File: src/rtl/dbus_xbar_n.sv
// Single-master, N-slave data-bus crossbar: base/mask decode, one-hot slave select, error response.
// Optional hung-slave watchdog enabled by defining DBUS_TIMEOUT_EN.
module dbus_xbar_n #(
    parameter int N_SLAVES = 4,
    parameter int ADDR_W   = 32,
    parameter int DATA_W   = 32,
    parameter logic [N_SLAVES*ADDR_W-1:0] SLAVE_BASE =
        {32'h0C00_0000, 32'h0200_0000, 32'h1000_0000, 32'h0000_0000},
    parameter logic [N_SLAVES*ADDR_W-1:0] SLAVE_MASK =
        {32'hFF00_0000, 32'hFFFF_0000, 32'hFFFF_FF00, 32'hFFFF_0000},
    parameter int TIMEOUT_CYCLES = 256
) (
    input  logic                       clk,
    input  logic                       rst_n,
    input  logic                       m_bstart,
    input  logic [ADDR_W-1:0]          m_addr,
    input  logic                       m_ttype,
    input  logic [1:0]                 m_tsize,
    input  logic [DATA_W-1:0]          m_wdata,
    output logic [DATA_W-1:0]          m_rdata,
    output logic                       m_bdone,
    output logic                       m_berr,
    output logic                       m_busy,
    output logic [N_SLAVES-1:0]        s_ss,
    output logic [ADDR_W-1:0]          s_addr,
    output logic                       s_ttype,
    output logic [1:0]                 s_tsize,
    output logic [DATA_W-1:0]          s_wdata,
    input  logic [N_SLAVES*DATA_W-1:0] s_rdata,
    input  logic [N_SLAVES-1:0]        s_bdone,
    output logic [ADDR_W-1:0]          err_addr
);
    localparam int SEL_W = (N_SLAVES > 1) ? $clog2(N_SLAVES) : 1;

    typedef enum logic [1:0] {IDLE, ACTIVE, ERR} state_t;

    state_t           state;
    logic [SEL_W-1:0] sel;
    logic             hit;
    logic [SEL_W-1:0] hit_idx;
    logic             aligned;
    logic             sel_bdone;
    logic [DATA_W-1:0] sel_rdata;
    logic             done_ok;
    logic             tmo;

    // Descending scan so the lowest matching index is the one left standing.
    always_comb begin
        hit     = 1'b0;
        hit_idx = '0;
        for (int i = N_SLAVES - 1; i >= 0; i--) begin
            if ((m_addr & SLAVE_MASK[i*ADDR_W +: ADDR_W]) == SLAVE_BASE[i*ADDR_W +: ADDR_W]) begin
                hit     = 1'b1;
                hit_idx = SEL_W'(i);
            end
        end
    end

    always_comb begin
        aligned = 1'b1;
        if (m_tsize == 2'd1)
            aligned = ~m_addr[0];
        else if (m_tsize[1])
            aligned = (m_addr[1:0] == 2'b00);
    end

    assign sel_bdone = s_bdone[sel];
    assign sel_rdata = s_rdata[sel*DATA_W +: DATA_W];
    assign done_ok   = (state == ACTIVE) && sel_bdone;

`ifdef DBUS_TIMEOUT_EN
    localparam int CNT_W = $clog2(TIMEOUT_CYCLES + 1);
    logic [CNT_W-1:0] cnt;
    // The limit fires in the TIMEOUT_CYCLES-th active cycle; a same-cycle s_bdone still wins.
    assign tmo = (state == ACTIVE) && (cnt == CNT_W'(TIMEOUT_CYCLES - 1));
`else
    assign tmo = 1'b0;
`endif

    assign m_busy  = (state != IDLE);
    assign m_bdone = done_ok || tmo || (state == ERR);
    assign m_berr  = (state == ERR) || (tmo && !sel_bdone);
    assign m_rdata = (done_ok && !s_ttype) ? sel_rdata : '0;

    always_ff @(posedge clk or negedge rst_n) begin
        if (!rst_n) begin
            state    <= IDLE;
            sel      <= '0;
            s_ss     <= '0;
            s_addr   <= '0;
            s_ttype  <= 1'b0;
            s_tsize  <= 2'd0;
            s_wdata  <= '0;
            err_addr <= '0;
`ifdef DBUS_TIMEOUT_EN
            cnt      <= '0;
`endif
        end else begin
            case (state)
                IDLE: begin
                    if (m_bstart) begin
                        s_addr  <= m_addr;
                        s_ttype <= m_ttype;
                        s_tsize <= m_tsize;
                        s_wdata <= m_wdata;
                        if (hit && aligned) begin
                            sel   <= hit_idx;
                            s_ss  <= N_SLAVES'(1) << hit_idx;
                            state <= ACTIVE;
`ifdef DBUS_TIMEOUT_EN
                            cnt   <= '0;
`endif
                        end else begin
                            state <= ERR;
                        end
                    end
                end
                ACTIVE: begin
                    if (sel_bdone || tmo) begin
                        s_ss  <= '0;
                        state <= IDLE;
                        if (!sel_bdone)
                            err_addr <= s_addr;
                    end
`ifdef DBUS_TIMEOUT_EN
                    else begin
                        cnt <= cnt + 1'b1;
                    end
`endif
                end
                ERR: begin
                    err_addr <= s_addr;
                    state    <= IDLE;
                end
                default: state <= IDLE;
            endcase
        end
    end
endmodule

File: config.mk
export PLATFORM = asap7
export DESIGN_NAME = dbus_xbar_n
export DESIGN_NICKNAME = d
export VERILOG_FILES = /design/src/rtl/dbus_xbar_n.sv
export SDC_FILE = /design/constraint.sdc
export NUM_CORES = 1
export LEC_CHECK = 0
export BUFFER_PORTS_ARGS = -buffer_cell BUFx4_ASAP7_75t_R
export CORE_UTILIZATION = 31
export CORNER = BC
export DETAILED_ROUTE_END_ITERATION = 16
export MAX_ROUTING_LAYER = M5
export SYNTH_ARGS = -nofsm -noshare
export SYNTH_HDL_FRONTEND = slang
export SYNTH_SLANG_ARGS = --single-unit
export TNS_END_PERCENT = 100
File: constraint.sdc
# times in ps, capacitances in fF
create_clock -name clk -period 370 [get_ports clk]
set_clock_uncertainty 10 [all_clocks]
set_input_delay 37 -clock clk [delete_from_list [all_inputs] [get_ports clk]]
set_output_delay 37 -clock clk [all_outputs]
set_load 5 [all_outputs]
==> impl_results.html, run 1 <==
<table>
<tr><th>Metric</th><th>Value</th></tr>
<tr><th colspan="2">Status</th></tr>
<tr><td>Outcome</td><td>finished clean</td></tr>
<tr><th colspan="2">Clock tree</th></tr>
<tr><td>Clock tree from TritonCTS</td><td>done</td></tr>
<tr><td>Number of sinks driven by the clock tree</td><td>107</td></tr>
<tr><td>Clock Path Buffers</td><td>2</td></tr>
<tr><td>Post-CTS setup repair buffer count</td><td>0</td></tr>
<tr><td>Source-to-sink clock delay at the later pin of the worst-skew pair</td><td>50 ps</td></tr>
<tr><td>Master cell of the clock root buffer</td><td>BUFx4_ASAP7_75t_R</td></tr>
<tr><td>CTS buffer count</td><td>9</td></tr>
<tr><td>CTS H-tree lvls</td><td>3</td></tr>
<tr><td>Clock input transition at the sequential cells of the worst setup and hold paths</td><td>25 ps</td></tr>
<tr><th colspan="2">STA</th></tr>
<tr><td>Maximum operating frequency</td><td>2920 MHz</td></tr>
<tr><td>Measured slew at the worst slew-check pin</td><td>221 ps</td></tr>
<tr><td>Crit share post-route</td><td>92.6%</td></tr>
<tr><td>Final hold violations</td><td>0</td></tr>
<tr><td>Setup violations, final</td><td>0</td></tr>
<tr><td>Final Critical Period</td><td>343 ps</td></tr>
<tr><td>Final TNS setup</td><td>0 ps</td></tr>
<tr><td>Final Max Slew Viols</td><td>0</td></tr>
<tr><td>Relative slew margins</td><td>30.8%</td></tr>
<tr><td>Unrepaired setup endpoints after global routing</td><td>false</td></tr>
<tr><th colspan="2">Finish</th></tr>
<tr><td>Layout overhead on the synthesized area</td><td>46.8%</td></tr>
<tr><td>Number of filler instances in the final layout</td><td>1583</td></tr>
<tr><td>Fraction of final layout cells with drive strength greater than 1</td><td>50.4%</td></tr>
<tr><td>NumNets Final</td><td>1382</td></tr>
<tr><td>Post-Layout Inst Area</td><td>135 um^2</td></tr>
<tr><td>Antenna cells</td><td>0</td></tr>
<tr><th colspan="2">Synth</th></tr>
<tr><td>Async set or reset register ratio after synthesis</td><td>100%</td></tr>
<tr><td>Count of synthesis-stage warnings from yosys</td><td>1</td></tr>
<tr><td>Adder and majority gate portion of the synthesized area</td><td>0%</td></tr>
<tr><td>Synthesized-area fraction occupied by ao, oa, aoi and oai cells</td><td>24.7%</td></tr>
<tr><td>Post-synthesis cell area</td><td>92.3 um^2</td></tr>
<tr><td>XOR/XNOR share of the synthesized area</td><td>0%</td></tr>
<tr><td>Top post-synthesis cells by area</td><td>DFFASRHQNx1_ASAP7_75t_R, AO21x1_ASAP7_75t_R, AND2x2_ASAP7_75t_R</td></tr>
<tr><td>Number of instances in the synthesized netlist</td><td>748</td></tr>
<tr><td>Post-synthesis sequential area ratio</td><td>44.0%</td></tr>
<tr><td>Main combinational cell family by area after synthesis</td><td>compound AO/OA/AOI/OAI gates</td></tr>
<tr><td>Synthesized area divided by synthesized cell count</td><td>0.123 um^2</td></tr>
<tr><td>Most instantiated library cell after synthesis</td><td>INVx1_ASAP7_75t_R</td></tr>
<tr><td>Post-synthesis cell type with the largest combined area</td><td>DFFASRHQNx1_ASAP7_75t_R</td></tr>
<tr><td>Portion of synthesized cell area occupied by the leading cell type</td><td>44.0%</td></tr>
<tr><td>Synthesis-stage register bit count</td><td>107</td></tr>
<tr><td>Share of synthesized cell area in and, or, nand and nor gates</td><td>18.6%</td></tr>
<tr><td>Count of unique library cells instantiated by Yosys</td><td>25</td></tr>
<tr><td>Leading cell types by count after synthesis</td><td>INVx1_ASAP7_75t_R, DFFASRHQNx1_ASAP7_75t_R, AO21x1_ASAP7_75t_R, AND2x2_ASAP7_75t_R, OA211x2_ASAP7_75t_R</td></tr>
<tr><td>Most common flop cell mapped by yosys</td><td>DFFASRHQNx1_ASAP7_75t_R</td></tr>
<tr><th colspan="2">Critical path</th></tr>
<tr><td>Required time at the worst-slack endpoint</td><td>323 ps</td></tr>
<tr><td>Kind of critical path</td><td>reg -&gt; out</td></tr>
<tr><td>Depth of the most critical reg-to-reg path</td><td>4</td></tr>
<tr><td>Category of the worst setup path capture point</td><td>primary output</td></tr>
<tr><td>Largest driver fanout on the critical path</td><td>32</td></tr>
<tr><td>Setup crit start kind</td><td>flip-flop</td></tr>
<tr><td>Worst path arrival time</td><td>296 ps</td></tr>
<tr><th colspan="2">Routing</th></tr>
<tr><td>DR WL M4</td><td>454 um</td></tr>
<tr><td>Drc violations</td><td>0</td></tr>
<tr><td>M2 layer wirelength in the final routing</td><td>1080 um</td></tr>
<tr><td>Initial DRC count</td><td>224</td></tr>
<tr><td>Top sig layer</td><td>M5</td></tr>
<tr><td>Via-to-Cell Ratio</td><td>6.19</td></tr>
<tr><td>Sum of routed wire length over all layers</td><td>2850 um</td></tr>
<tr><td>DRT antenna net count</td><td>0</td></tr>
<tr><td>Detailed-route wire length per cell</td><td>2.17 um</td></tr>
<tr><td>Routed wire length on M3</td><td>1180 um</td></tr>
<tr><td>Vias</td><td>8111</td></tr>
<tr><td>First drt pass iteration count</td><td>6</td></tr>
<tr><th colspan="2">Die</th></tr>
<tr><td>Floorplan die area</td><td>371 um^2</td></tr>
<tr><td># IOs</td><td>340</td></tr>
<tr><td>Number of standard-cell rows in the floorplan</td><td>63</td></tr>
<tr><td>Horizontal die dimension</td><td>19.3 um</td></tr>
<tr><td>Initial Utilization</td><td>31.6%</td></tr>
<tr><td>Floorplan die height</td><td>19.3 um</td></tr>
<tr><td>Standard cell core area</td><td>292 um^2</td></tr>
<tr><th colspan="2">Global route</th></tr>
<tr><td>Total gr overflow</td><td>0</td></tr>
<tr><td>Largest net degree at the start of global routing</td><td>108</td></tr>
<tr><td>GRT Overall Usage</td><td>11.8%</td></tr>
<tr><td>Wire length of the first global-routing pass</td><td>4170 um</td></tr>
<tr><td>Vias in the first global route</td><td>7474</td></tr>
<tr><th colspan="2">Power</th></tr>
<tr><td>Cell leakage power</td><td>78.3 nW</td></tr>
<tr><td>IR Drop Worst-Case VDD</td><td>3.34 mV</td></tr>
<tr><td>Cell Pwr Density</td><td>9050 mW/mm^2</td></tr>
<tr><th colspan="2">Placed design</th></tr>
<tr><td>Port Buffers</td><td>339</td></tr>
<tr><td>Final HPWL from detailed placement</td><td>2180 um</td></tr>
<tr><td>Post-placement cell area</td><td>132 um^2</td></tr>
<tr><td>GP Congestion</td><td>0.648</td></tr>
<tr><th colspan="2">Hold path</th></tr>
<tr><td>Worst Hold Class</td><td>in -&gt; reg</td></tr>
<tr><td>Hold depth</td><td>3</td></tr>
<tr><th colspan="2">Job</th></tr>
<tr><td>Number of max-cap violations</td><td>0</td></tr>
</table>
-- final timing paths --
path,startpoint,to,slack (ps)
worst max-delay path,sel[0]$_DFFE_PN0P_,m_rdata[27],27
worst min-delay path,m_wdata[25],s_wdata[25]$_DFFE_PN0P_,2
worst max register to register,state[1]$_DFFE_PN0P_,s_addr[10]$_DFFE_PN0P_,97
worst min register to register,s_ss[3]$_DFFE_PN0P_,s_ss[3]$_DFFE_PN0P_,31
max in group asynchronous,rst_n,s_addr[22]$_DFFE_PN0P_,285
min in group asynchronous,rst_n,s_wdata[17]$_DFFE_PN0P_,4
-- power breakdown --
part	internal, mW	switching (mW)	total, mW
clock	0.0723	0.162	0.234
sequential	0.434	0.0206	0.455
combinational	0.265	0.271	0.536
-- cell usage in the layout (no fill, tap or decap), types with 2 or more instances in the layout --
cell type,n
AOI21x1_ASAP7_75t_R,3
OA211x2_ASAP7_75t_R,65
BUFx3_ASAP7_75t_R,6
BUFx2_ASAP7_75t_R,17
OR5x1_ASAP7_75t_R,2
NOR2x1_ASAP7_75t_R,3
OA31x2_ASAP7_75t_R,6
AO21x1_ASAP7_75t_R,105
DFFASRHQNx1_ASAP7_75t_R,107
OAI21x1_ASAP7_75t_R,2
NAND2x1_ASAP7_75t_R,35
TIEHIx1_ASAP7_75t_R,107
OR4x1_ASAP7_75t_R,7
AND2x2_ASAP7_75t_R,103
OR3x1_ASAP7_75t_R,35
AND5x1_ASAP7_75t_R,3
BUFx4_ASAP7_75t_R,348
INVx1_ASAP7_75t_R,176
BUFx6f_ASAP7_75t_R,3
INVx4_ASAP7_75t_R,2
OA21x2_ASAP7_75t_R,37
-- layer usage --
layer | vias to the layer above | GRT usage, %
M1 | 3136 | -
M2 | 4292 | 20.7
M3 | 557 | 16.0
M4 | 126 | 5.35
M5 | 0 | 2.71
M6 | 0 | -
M7 | - | -
-- per-stage QoR --
stage	setup slack [ps]	utilization (%)	power, mW	std cells	hold WS (ps)
floorplan	128	-	0.771	854	10.1
global placement	92.3	45.3	0.999	1278	30.6
detailed placement	86.1	45.3	1.00	1278	30.9
CTS	27.7	45.9	1.23	1293	0.566
global route	17.2	46.4	1.27	1310	0.0901
finish	27.4	46.4	1.23	1310	2.34
-- critical path: stages, from the launching register on --
cell and delay, ps:
DFFASRHQNx1_ASAP7_75t_R 62, AND2x2_ASAP7_75t_R 25, AOI211x1_ASAP7_75t_R 27, NOR2x2_ASAP7_75t_R 20, AND3x2_ASAP7_75t_R 37, OA211x2_ASAP7_75t_R 44
BUFx4_ASAP7_75t_R 23
-- sequential cells by signal, summed over array words and instances, names as in the netlist --
register  flops
s_ss          4
s_wdata      32
s_ttype       1
state         2
s_addr       32
s_tsize       2
err_addr     32
sel           2
-- cell families after synthesis --
group | Yosys count
other cells | 1
buf+inv | 227
simple gates | 193
compound gates | 220
flops | 107
-- timing repair --
item,in CTS,in global routing
hold buffers,0,17
gates resized for setup,0,0
endpoints found under the hold margin,0,17
-- layout make-up --
class | count | area (um^2) | share of cell area [%]
Sequential cell | 107 | 40.6 | 29.9
Multi-Input combinational cell | 413 | 40.0 | 29.6
Timing Repair Buffer | 365 | 36.8 | 27.2
Inverter | 177 | 7.76 | 5.73
Tie cell | 107 | 4.68 | 3.46
Tap cell | 126 | 3.67 | 2.71
Clock inverter | 6 | 1.02 | 0.754
Clock buffer | 9 | 0.919 | 0.678
Note: power is estimated with default switching activity, not from simulation.
==> run 2, diff against run 1 <==
- ABC_AREA: unset -> 1
- BUFFER_PORTS_ARGS: -buffer_cell BUFx4_ASAP7_75t_R -> unset
- DONT_BUFFER_PORTS: unset -> 1
==> run 2 against run 1 <==
Net effect:
- wire length fell by 8.3%
- clock power rose by 8.5%
- first-iteration DRC count fell by 19%
- setup slack improved by 11 ps
- register-to-register slack got worse by 16 ps
- power fell by 6.6%
- global-route usage fell by 1.0 points
- clock-buffer cell count rose by 3
- flip-flop and latch count did not move
- sequential share of layout area rose by 5.6 points
==> impl_results.html, run 2 <==
<table>
<tr><th>Metric</th><th>Value</th></tr>
<tr><th colspan="2">Finish</th></tr>
<tr><td>Registers with the highest flip-flop counts</td><td>err_addr: 32 flops, s_addr: 32 flops, s_wdata: 32 flops</td></tr>
<tr><td>Commonest cells after routing, fill and taps aside</td><td>BUFx2_ASAP7_75t_R, OA21x2_ASAP7_75t_R, INVx1_ASAP7_75t_R</td></tr>
<tr><td>NumNets Final</td><td>1195</td></tr>
<tr><td>Fraction of final layout cells with drive strength greater than 1</td><td>41.1%</td></tr>
<tr><td>Antenna cells</td><td>0</td></tr>
<tr><td>Layout overhead on the synthesized area</td><td>25.4%</td></tr>
<tr><td>Most common cell after layout, fill and taps aside</td><td>BUFx2_ASAP7_75t_R</td></tr>
<tr><th colspan="2">Synth</th></tr>
<tr><td>Number of instances in the synthesized netlist</td><td>706</td></tr>
<tr><td>Synthesized area divided by synthesized cell count</td><td>0.129 um^2</td></tr>
<tr><td>Count of synthesis-stage warnings from yosys</td><td>1</td></tr>
<tr><td>Portion of synthesized cell area occupied by the leading cell type</td><td>44.6%</td></tr>
<tr><td>Count of unique library cells instantiated by Yosys</td><td>24</td></tr>
<tr><td>Most common flop cell mapped by yosys</td><td>DFFASRHQNx1_ASAP7_75t_R</td></tr>
<tr><td>Post-synthesis cell type with the largest combined area</td><td>DFFASRHQNx1_ASAP7_75t_R</td></tr>
<tr><td>Post-synthesis cell area</td><td>90.9 um^2</td></tr>
<tr><td>Most instantiated library cell after synthesis</td><td>OA21x2_ASAP7_75t_R</td></tr>
<tr><td>Async set or reset register ratio after synthesis</td><td>100%</td></tr>
<tr><td>Post-synthesis sequential area ratio</td><td>44.6%</td></tr>
<tr><td>Adder and majority gate portion of the synthesized area</td><td>0%</td></tr>
<tr><td>XOR/XNOR share of the synthesized area</td><td>0%</td></tr>
<tr><td>Share of synthesized cell area in and, or, nand and nor gates</td><td>15.7%</td></tr>
<tr><td>Leading cell types by count after synthesis</td><td>OA21x2_ASAP7_75t_R, INVx1_ASAP7_75t_R, DFFASRHQNx1_ASAP7_75t_R, AO21x1_ASAP7_75t_R, NOR2x1_ASAP7_75t_R</td></tr>
<tr><td>Synthesis-stage register bit count</td><td>107</td></tr>
<tr><td>Main combinational cell family by area after synthesis</td><td>compound AO/OA/AOI/OAI gates</td></tr>
<tr><td>Synthesized-area fraction occupied by ao, oa, aoi and oai cells</td><td>29.7%</td></tr>
<tr><td>Top post-synthesis cells by area</td><td>DFFASRHQNx1_ASAP7_75t_R, OA21x2_ASAP7_75t_R, AO21x1_ASAP7_75t_R</td></tr>
<tr><th colspan="2">Placed design</th></tr>
<tr><td>Port Buffers</td><td>0</td></tr>
<tr><td>GP Congestion</td><td>0.701</td></tr>
<tr><td>Worst slack at placement</td><td>96.3 ps</td></tr>
<tr><td>Final HPWL from detailed placement</td><td>1840 um</td></tr>
<tr><th colspan="2">Global route</th></tr>
<tr><td>Largest net degree at the start of global routing</td><td>105</td></tr>
<tr><td>GRT Overall Usage</td><td>10.8%</td></tr>
<tr><td>Total gr overflow</td><td>0</td></tr>
<tr><td>Wire length of the first global-routing pass</td><td>3760 um</td></tr>
<tr><td>Vias in the first global route</td><td>6877</td></tr>
<tr><th colspan="2">Die</th></tr>
<tr><td>Floorplan die height</td><td>19.1 um</td></tr>
<tr><td>Initial Utilization</td><td>31.3%</td></tr>
<tr><td>Number of standard-cell rows in the floorplan</td><td>63</td></tr>
<tr><td>Horizontal die dimension</td><td>19.1 um</td></tr>
<tr><td>Standard cell core area</td><td>290 um^2</td></tr>
<tr><td># IOs</td><td>340</td></tr>
<tr><td>Floorplan die area</td><td>366 um^2</td></tr>
<tr><th colspan="2">STA</th></tr>
<tr><td>Maximum operating frequency</td><td>3010 MHz</td></tr>
<tr><td>Relative slew margins</td><td>42.8%</td></tr>
<tr><td>Setup violations, final</td><td>0</td></tr>
<tr><td>Crit share post-route</td><td>89.7%</td></tr>
<tr><td>Final TNS setup</td><td>0 ps</td></tr>
<tr><td>Final Critical Period</td><td>332 ps</td></tr>
<tr><td>Worst setup margin</td><td>38.0 ps</td></tr>
<tr><td>Final hold violations</td><td>0</td></tr>
<tr><td>Final Max Slew Viols</td><td>0</td></tr>
<tr><td>Unrepaired setup endpoints after global routing</td><td>false</td></tr>
<tr><td>Measured slew at the worst slew-check pin</td><td>183 ps</td></tr>
<tr><th colspan="2">Routing</th></tr>
<tr><td>DRT antenna net count</td><td>0</td></tr>
<tr><td>Sum of routed wire length over all layers</td><td>2610 um</td></tr>
<tr><td>Drc violations</td><td>0</td></tr>
<tr><td>M2 layer wirelength in the final routing</td><td>883 um</td></tr>
<tr><td>Routed wire length on M3</td><td>1110 um</td></tr>
<tr><td>First drt pass iteration count</td><td>5</td></tr>
<tr><td>Vias</td><td>7548</td></tr>
<tr><td>Detailed-route wire length per cell</td><td>2.32 um</td></tr>
<tr><td>Via-to-Cell Ratio</td><td>6.72</td></tr>
<tr><td>Initial DRC count</td><td>182</td></tr>
<tr><td>DR WL M4</td><td>452 um</td></tr>
<tr><th colspan="2">Critical path</th></tr>
<tr><td>Worst reg2reg setup slack</td><td>81 ps</td></tr>
<tr><td>Worst path arrival time</td><td>285 ps</td></tr>
<tr><td>Category of the worst setup path capture point</td><td>primary output</td></tr>
<tr><td>Kind of critical path</td><td>reg -&gt; out</td></tr>
<tr><td>Setup crit start kind</td><td>flip-flop</td></tr>
<tr><td>Critical R2R Launch</td><td>state[0]$_DFFE_PN0P_</td></tr>
<tr><td>Depth of the most critical reg-to-reg path</td><td>5</td></tr>
<tr><td>Required time at the worst-slack endpoint</td><td>323 ps</td></tr>
<tr><td>Terminus of the critical flop-to-flop path</td><td>s_wdata[9]$_DFFE_PN0P_</td></tr>
<tr><td>Largest driver fanout on the critical path</td><td>32</td></tr>
<tr><th colspan="2">Clock tree</th></tr>
<tr><td>Source-to-sink clock delay at the later pin of the worst-skew pair</td><td>51 ps</td></tr>
<tr><td>Number of buffers inserted for hold repair after clock tree synthesis</td><td>184</td></tr>
<tr><td>CTS buffer count</td><td>9</td></tr>
<tr><td>Post-CTS setup repair buffer count</td><td>0</td></tr>
<tr><td>Master cell of the clock root buffer</td><td>BUFx4_ASAP7_75t_R</td></tr>
<tr><td>Clock input transition at the sequential cells of the worst setup and hold paths</td><td>22 ps</td></tr>
<tr><td>Clock tree from TritonCTS</td><td>done</td></tr>
<tr><td>CTS H-tree lvls</td><td>3</td></tr>
<tr><td>Number of sinks driven by the clock tree</td><td>107</td></tr>
<tr><td>Clock Path Buffers</td><td>2</td></tr>
<tr><th colspan="2">Hold path</th></tr>
<tr><td>Min-Delay Endpoint</td><td>sel[1]$_DFFE_PN0P_</td></tr>
<tr><td>Hold depth</td><td>4</td></tr>
<tr><td>Origin of the worst min-delay path</td><td>m_addr[0]</td></tr>
<tr><td>Worst Hold Class</td><td>in -&gt; reg</td></tr>
<tr><th colspan="2">Power</th></tr>
<tr><td>Cell leakage power</td><td>56.2 nW</td></tr>
<tr><td>Post-layout power</td><td>1.14 mW</td></tr>
<tr><td>Cell Pwr Density</td><td>10000 mW/mm^2</td></tr>
<tr><td>IR Drop Worst-Case VDD</td><td>3.85 mV</td></tr>
<tr><th colspan="2">Job</th></tr>
<tr><td>Number of max-cap violations</td><td>0</td></tr>
<tr><th colspan="2">Status</th></tr>
<tr><td>Outcome</td><td>finished clean</td></tr>
</table>
==> run 2: cell count changes after synthesis, moves of 7 or more <==
cell	before	now
OR4x1_ASAP7_75t_R	7	0
OA21x2_ASAP7_75t_R	37	161
BUFx3_ASAP7_75t_R	0	7
OA211x2_ASAP7_75t_R	65	0
INVx1_ASAP7_75t_R	176	114
NOR2x1_ASAP7_75t_R	3	86
AND2x2_ASAP7_75t_R	103	3
OR3x1_ASAP7_75t_R	35	0
AND3x1_ASAP7_75t_R	1	35
NAND2x1_ASAP7_75t_R	36	18
OAI21x1_ASAP7_75t_R	2	10
==> run 2: cell families after synthesis <==
| kind of cell | count (synthesis) |
|---|---|
| other | 1 |
| AND/OR/NAND/NOR | 155 |
| AO/OA/AOI/OAI | 276 |
| buffers and inverters | 167 |
| flip-flops | 107 |
==> run 2: worst max-delay path, cell delays in order (launching register included) <==
cell	delay (ps)
DFFASRHQNx1_ASAP7_75t_R	90
NOR2x2_ASAP7_75t_R	35
NAND2x2_ASAP7_75t_R	22
NOR2x1_ASAP7_75t_R	9
BUFx3_ASAP7_75t_R	27
OA21x2_ASAP7_75t_R	32
==> run 2: layer usage <==
metal	vias up	part of all wire, %	GRT usage (%)
M3	774	43	15.4
M7	-	0	-
M1	2740	-	-
M6	0	0	-
M2	3880	34	17.4
M4	154	17	4.55
M5	0	6.2	3.34
==> run 2: layout make-up <==
cell class | count | area (um^2)
fill | 1391 | 176
multi-input combinational | 431 | 41.4
sequential | 107 | 40.6
timing repair buffer | 219 | 16.4
inverter | 118 | 5.23
tie | 107 | 4.68
tap | 126 | 3.67
clock buffer | 12 | 1.40
clock inverter | 4 | 0.598
==> run 2: per-stage QoR <==
step	instance area [um^2]	hold slack, ps	utilization [%]	instances
CTS	112	-3.43	38.7	1101
floorplan	95.5	10.1	-	812
detailed placement	96.8	18.0	33.3	901
finish	114	3.31	39.3	1124
global route	114	0.333	39.3	1124
global placement	96.8	17.6	33.3	901
==> run 2: how the worst max path moves through the flow <==
stage / end / cells after the start / from / slack, ps
after floorplan: m_rdata[0] / 7 / sel[0]$_DFFE_PN0P_ / 149
after global placement: s_ss[0]$_DFFE_PN0P_ / 6 / state[0]$_DFFE_PN0P_ / 103
after detailed placement: s_ss[1]$_DFFE_PN0P_ / 6 / state[0]$_DFFE_PN0P_ / 96
after CTS: m_rdata[24] / 5 / state[0]$_DFFE_PN0P_ / 42
after global routing: m_rdata[24] / 5 / state[0]$_DFFE_PN0P_ / 34
final: m_rdata[21] / 5 / state[0]$_DFFE_PN0P_ / 38
==> run 2: report_power, final <==
group	internal, mW	switching (mW)	total (mW)
clock	0.101	0.153	0.254
sequential	0.431	0.0411	0.472
combinational	0.160	0.258	0.419
total	0.693	0.452	1.14
==> run 3, diff against run 2 <==
- CTS_BUF_LIST: unset -> BUFx16f_ASAP7_75t_R
==> run 3 against run 2 <==
Net effect:
- the flow now finishes with violations (hold timing)
- sequential power barely moved
- combinational power decreased by 6.0%
- clock-buffer cell count fell by 3
- worst hold slack worse by 5.8 ps
- critical path depth unchanged
- setup slack improved by 16 ps
- flip-flop and latch count is the same
- register-to-register slack improved by 7 ps
- fmax up 5.1%
- wire length is 4.4% lower
- power rose by 12%
- critical path type unchanged
- largest power group unchanged
==> impl_results.html, run 3 (same netlist as run 2, synthesis figures left out) <==
<table>
<tr><th>Metric</th><th>Value</th></tr>
<tr><th colspan="2">Finish</th></tr>
<tr><td>Fraction of final layout cells with drive strength greater than 1</td><td>35.9%</td></tr>
<tr><td>Commonest cells after routing, fill and taps aside</td><td>OA21x2_ASAP7_75t_R, BUFx2_ASAP7_75t_R, INVx1_ASAP7_75t_R</td></tr>
<tr><td>Layout overhead on the synthesized area</td><td>20.9%</td></tr>
<tr><td>Registers with the highest flip-flop counts</td><td>err_addr: 32 flops, s_addr: 32 flops, s_wdata: 32 flops</td></tr>
<tr><td>Antenna cells</td><td>0</td></tr>
<tr><td>NumNets Final</td><td>1116</td></tr>
<tr><td>Number of filler instances in the final layout</td><td>1408</td></tr>
<tr><td>Non-filler instance count after layout</td><td>1045</td></tr>
<tr><td>Most common cell after layout, fill and taps aside</td><td>OA21x2_ASAP7_75t_R</td></tr>
<tr><th colspan="2">Clock tree</th></tr>
<tr><td>Clock input transition at the sequential cells of the worst setup and hold paths</td><td>12 ps</td></tr>
<tr><td>Master cell of the clock root buffer</td><td>BUFx16f_ASAP7_75t_R</td></tr>
<tr><td>Post-CTS setup repair buffer count</td><td>0</td></tr>
<tr><td>Number of buffers inserted for hold repair after clock tree synthesis</td><td>125</td></tr>
<tr><td>Clock Path Buffers</td><td>2</td></tr>
<tr><td>CTS buffer count</td><td>9</td></tr>
<tr><td>Source-to-sink clock delay at the later pin of the worst-skew pair</td><td>38 ps</td></tr>
<tr><td>Clock tree from TritonCTS</td><td>done</td></tr>
<tr><td>CTS H-tree lvls</td><td>3</td></tr>
<tr><td>Number of sinks driven by the clock tree</td><td>107</td></tr>
<tr><th colspan="2">STA</th></tr>
<tr><td>Final Critical Period</td><td>316 ps</td></tr>
<tr><td>Fin Hold WS</td><td>-2.46 ps</td></tr>
<tr><td>Final hold violations</td><td>1</td></tr>
<tr><td>Final TNS setup</td><td>0 ps</td></tr>
<tr><td>Unrepaired setup endpoints after global routing</td><td>false</td></tr>
<tr><td>Relative slew margins</td><td>37.5%</td></tr>
<tr><td>Setup violations, final</td><td>0</td></tr>
<tr><td>Maximum operating frequency</td><td>3170 MHz</td></tr>
<tr><td>Crit share post-route</td><td>85.4%</td></tr>
<tr><td>Final Max Slew Viols</td><td>0</td></tr>
<tr><td>Measured slew at the worst slew-check pin</td><td>200 ps</td></tr>
<tr><th colspan="2">Die</th></tr>
<tr><td>Floorplan die height</td><td>19.1 um</td></tr>
<tr><td>Initial Utilization</td><td>31.3%</td></tr>
<tr><td>Number of standard-cell rows in the floorplan</td><td>63</td></tr>
<tr><td>Floorplan die area</td><td>366 um^2</td></tr>
<tr><td>Standard cell core area</td><td>290 um^2</td></tr>
<tr><td>Horizontal die dimension</td><td>19.1 um</td></tr>
<tr><td># IOs</td><td>340</td></tr>
<tr><th colspan="2">Power</th></tr>
<tr><td>Register share of total power</td><td>37.1%</td></tr>
<tr><td>Combinational power share</td><td>30.8%</td></tr>
<tr><td>Cell leakage power</td><td>54.7 nW</td></tr>
<tr><td>Cell Pwr Density</td><td>11700 mW/mm^2</td></tr>
<tr><td>Switching part of the total</td><td>36.8%</td></tr>
<tr><td>Internal power</td><td>0.810 mW</td></tr>
<tr><td>Switching Power</td><td>0.472 mW</td></tr>
<tr><td>IR Drop Worst-Case VDD</td><td>4.48 mV</td></tr>
<tr><td>Clock network power share</td><td>32.2%</td></tr>
<tr><th colspan="2">Routing</th></tr>
<tr><td>Via-to-Cell Ratio</td><td>6.72</td></tr>
<tr><td>Drc violations</td><td>0</td></tr>
<tr><td>Detailed-route wire length per cell</td><td>2.39 um</td></tr>
<tr><td>Initial DRC count</td><td>147</td></tr>
<tr><td>Sum of routed wire length over all layers</td><td>2490 um</td></tr>
<tr><td>Vias</td><td>7025</td></tr>
<tr><td>M2 layer wirelength in the final routing</td><td>852 um</td></tr>
<tr><td>DR WL M4</td><td>421 um</td></tr>
<tr><td>DRT antenna net count</td><td>0</td></tr>
<tr><td>Top sig layer</td><td>M5</td></tr>
<tr><td>Routed wire length on M3</td><td>1050 um</td></tr>
<tr><td>First drt pass iteration count</td><td>4</td></tr>
<tr><th colspan="2">Status</th></tr>
<tr><td>Outcome</td><td>complete, but fails checks</td></tr>
<tr><td>Violated checks</td><td>hold timing</td></tr>
<tr><th colspan="2">Placed design</th></tr>
<tr><td>Final HPWL from detailed placement</td><td>1840 um</td></tr>
<tr><td>Port Buffers</td><td>0</td></tr>
<tr><td>GP Congestion</td><td>0.701</td></tr>
<tr><td>Placed Cells incl. Taps</td><td>901</td></tr>
<tr><th colspan="2">Critical path</th></tr>
<tr><td>Largest driver fanout on the critical path</td><td>32</td></tr>
<tr><td>Crit-path max cell delay</td><td>86 ps</td></tr>
<tr><td>Cell-by-cell listing of the critical path</td><td>NOR2x2 &gt; NAND2x2 &gt; NOR2x1 &gt; BUFx3 &gt; OA21x2</td></tr>
<tr><td>Cell with the largest stage delay on the worst path</td><td>DFFASRHQNx1_ASAP7_75t_R</td></tr>
<tr><td>Total buffers and inverters traversed by the critical path</td><td>1</td></tr>
<tr><td>Worst reg2reg setup slack</td><td>88 ps</td></tr>
<tr><td>Required time at the worst-slack endpoint</td><td>323 ps</td></tr>
<tr><td>Setup crit start kind</td><td>flip-flop</td></tr>
<tr><td>Worst path arrival time</td><td>269 ps</td></tr>
<tr><td>Terminus of the critical flop-to-flop path</td><td>s_wdata[14]$_DFFE_PN0P_</td></tr>
<tr><td>Kind of critical path</td><td>reg -&gt; out</td></tr>
<tr><td>Category of the worst setup path capture point</td><td>primary output</td></tr>
<tr><td>Depth of the most critical reg-to-reg path</td><td>5</td></tr>
<tr><td>Critical R2R Launch</td><td>state[0]$_DFFE_PN0P_</td></tr>
<tr><td>Delay-heaviest family, CP</td><td>flip-flops</td></tr>
<tr><th colspan="2">Global route</th></tr>
<tr><td>Vias in the first global route</td><td>6544</td></tr>
<tr><td>Largest net degree at the start of global routing</td><td>108</td></tr>
<tr><td>Total gr overflow</td><td>0</td></tr>
<tr><td>Wire length of the first global-routing pass</td><td>3630 um</td></tr>
<tr><td>GRT Overall Usage</td><td>10.4%</td></tr>
<tr><th colspan="2">Job</th></tr>
<tr><td>Number of max-cap violations</td><td>0</td></tr>
<tr><th colspan="2">Hold path</th></tr>
<tr><td>Worst Hold Class</td><td>in -&gt; async</td></tr>
</table>
## run 3: final cells by class
class	instances	area [um^2]	share of cell area [%]
multi-input combinational	431	41.4	37.7
clock inverter	7	0.758	0.690
tie	107	4.68	4.26
clock buffer	9	2.89	2.63
tap	126	3.67	3.34
sequential	107	40.6	36.9
inverter	118	5.23	4.76
timing repair buffer	140	10.7	9.70
## run 3: per-layer routing
| metal | GRT usage [%] | vias up |
|---|---|---|
| M7 | - | - |
| M4 | 4.44 | 141 |
| M2 | 16.9 | 3631 |
| M3 | 14.8 | 671 |
| M1 | - | 2582 |
| M5 | 3.50 | 0 |
| M6 | - | 0 |
## run 3: how the worst max path moves through the flow
stage                    startpoint                   to  depth (start not counted)
3_3_place_gp   state[0]$_DFFE_PN0P_  s_ss[0]$_DFFE_PN0P_                          6
5_1_grt          sel[1]$_DFFE_PN0P_          m_rdata[24]                          6
4_1_cts        state[0]$_DFFE_PN0P_          m_rdata[24]                          5
6_report       state[0]$_DFFE_PN0P_          m_rdata[21]                          5
2_1_floorplan    sel[0]$_DFFE_PN0P_           m_rdata[0]                          7
3_5_place_dp   state[0]$_DFFE_PN0P_  s_ss[1]$_DFFE_PN0P_                          6
## run 3: worst reg2reg max path, stage by stage (launching register included)
cell and delay [ps]:
DFFASRHQNx1_ASAP7_75t_R 84, AND3x4_ASAP7_75t_R 59, BUFx3_ASAP7_75t_R 74, NOR2x1_ASAP7_75t_R 15, AO21x1_ASAP7_75t_R 13, BUFx2_ASAP7_75t_R 13
## run 3: through the flow
stage / area (um^2) / setup WS (ps) / util [%] / total power [mW] / hold slack (ps)
floorplan: 95.5 / 149 / - / 0.787 / 10.1
global placement: 96.8 / 103 / 33.3 / 0.812 / 17.6
detailed placement: 96.8 / 96.3 / 33.3 / 0.814 / 18.0
CTS: 110 / 57.9 / 37.8 / 1.29 / 0.0629
global route: 110 / 50.1 / 37.8 / 1.32 / 0.121
finish: 110 / 54.1 / 37.8 / 1.28 / -2.46
## run 3: power groups by stage
stage	logic, mW	clock network [mW]	registers, mW
floorplan	0.311	0	0.475
finish	0.394	0.412	0.475
detailed placement	0.334	0	0.480
global placement	0.332	0	0.481
global route	0.411	0.429	0.479
CTS	0.394	0.417	0.475
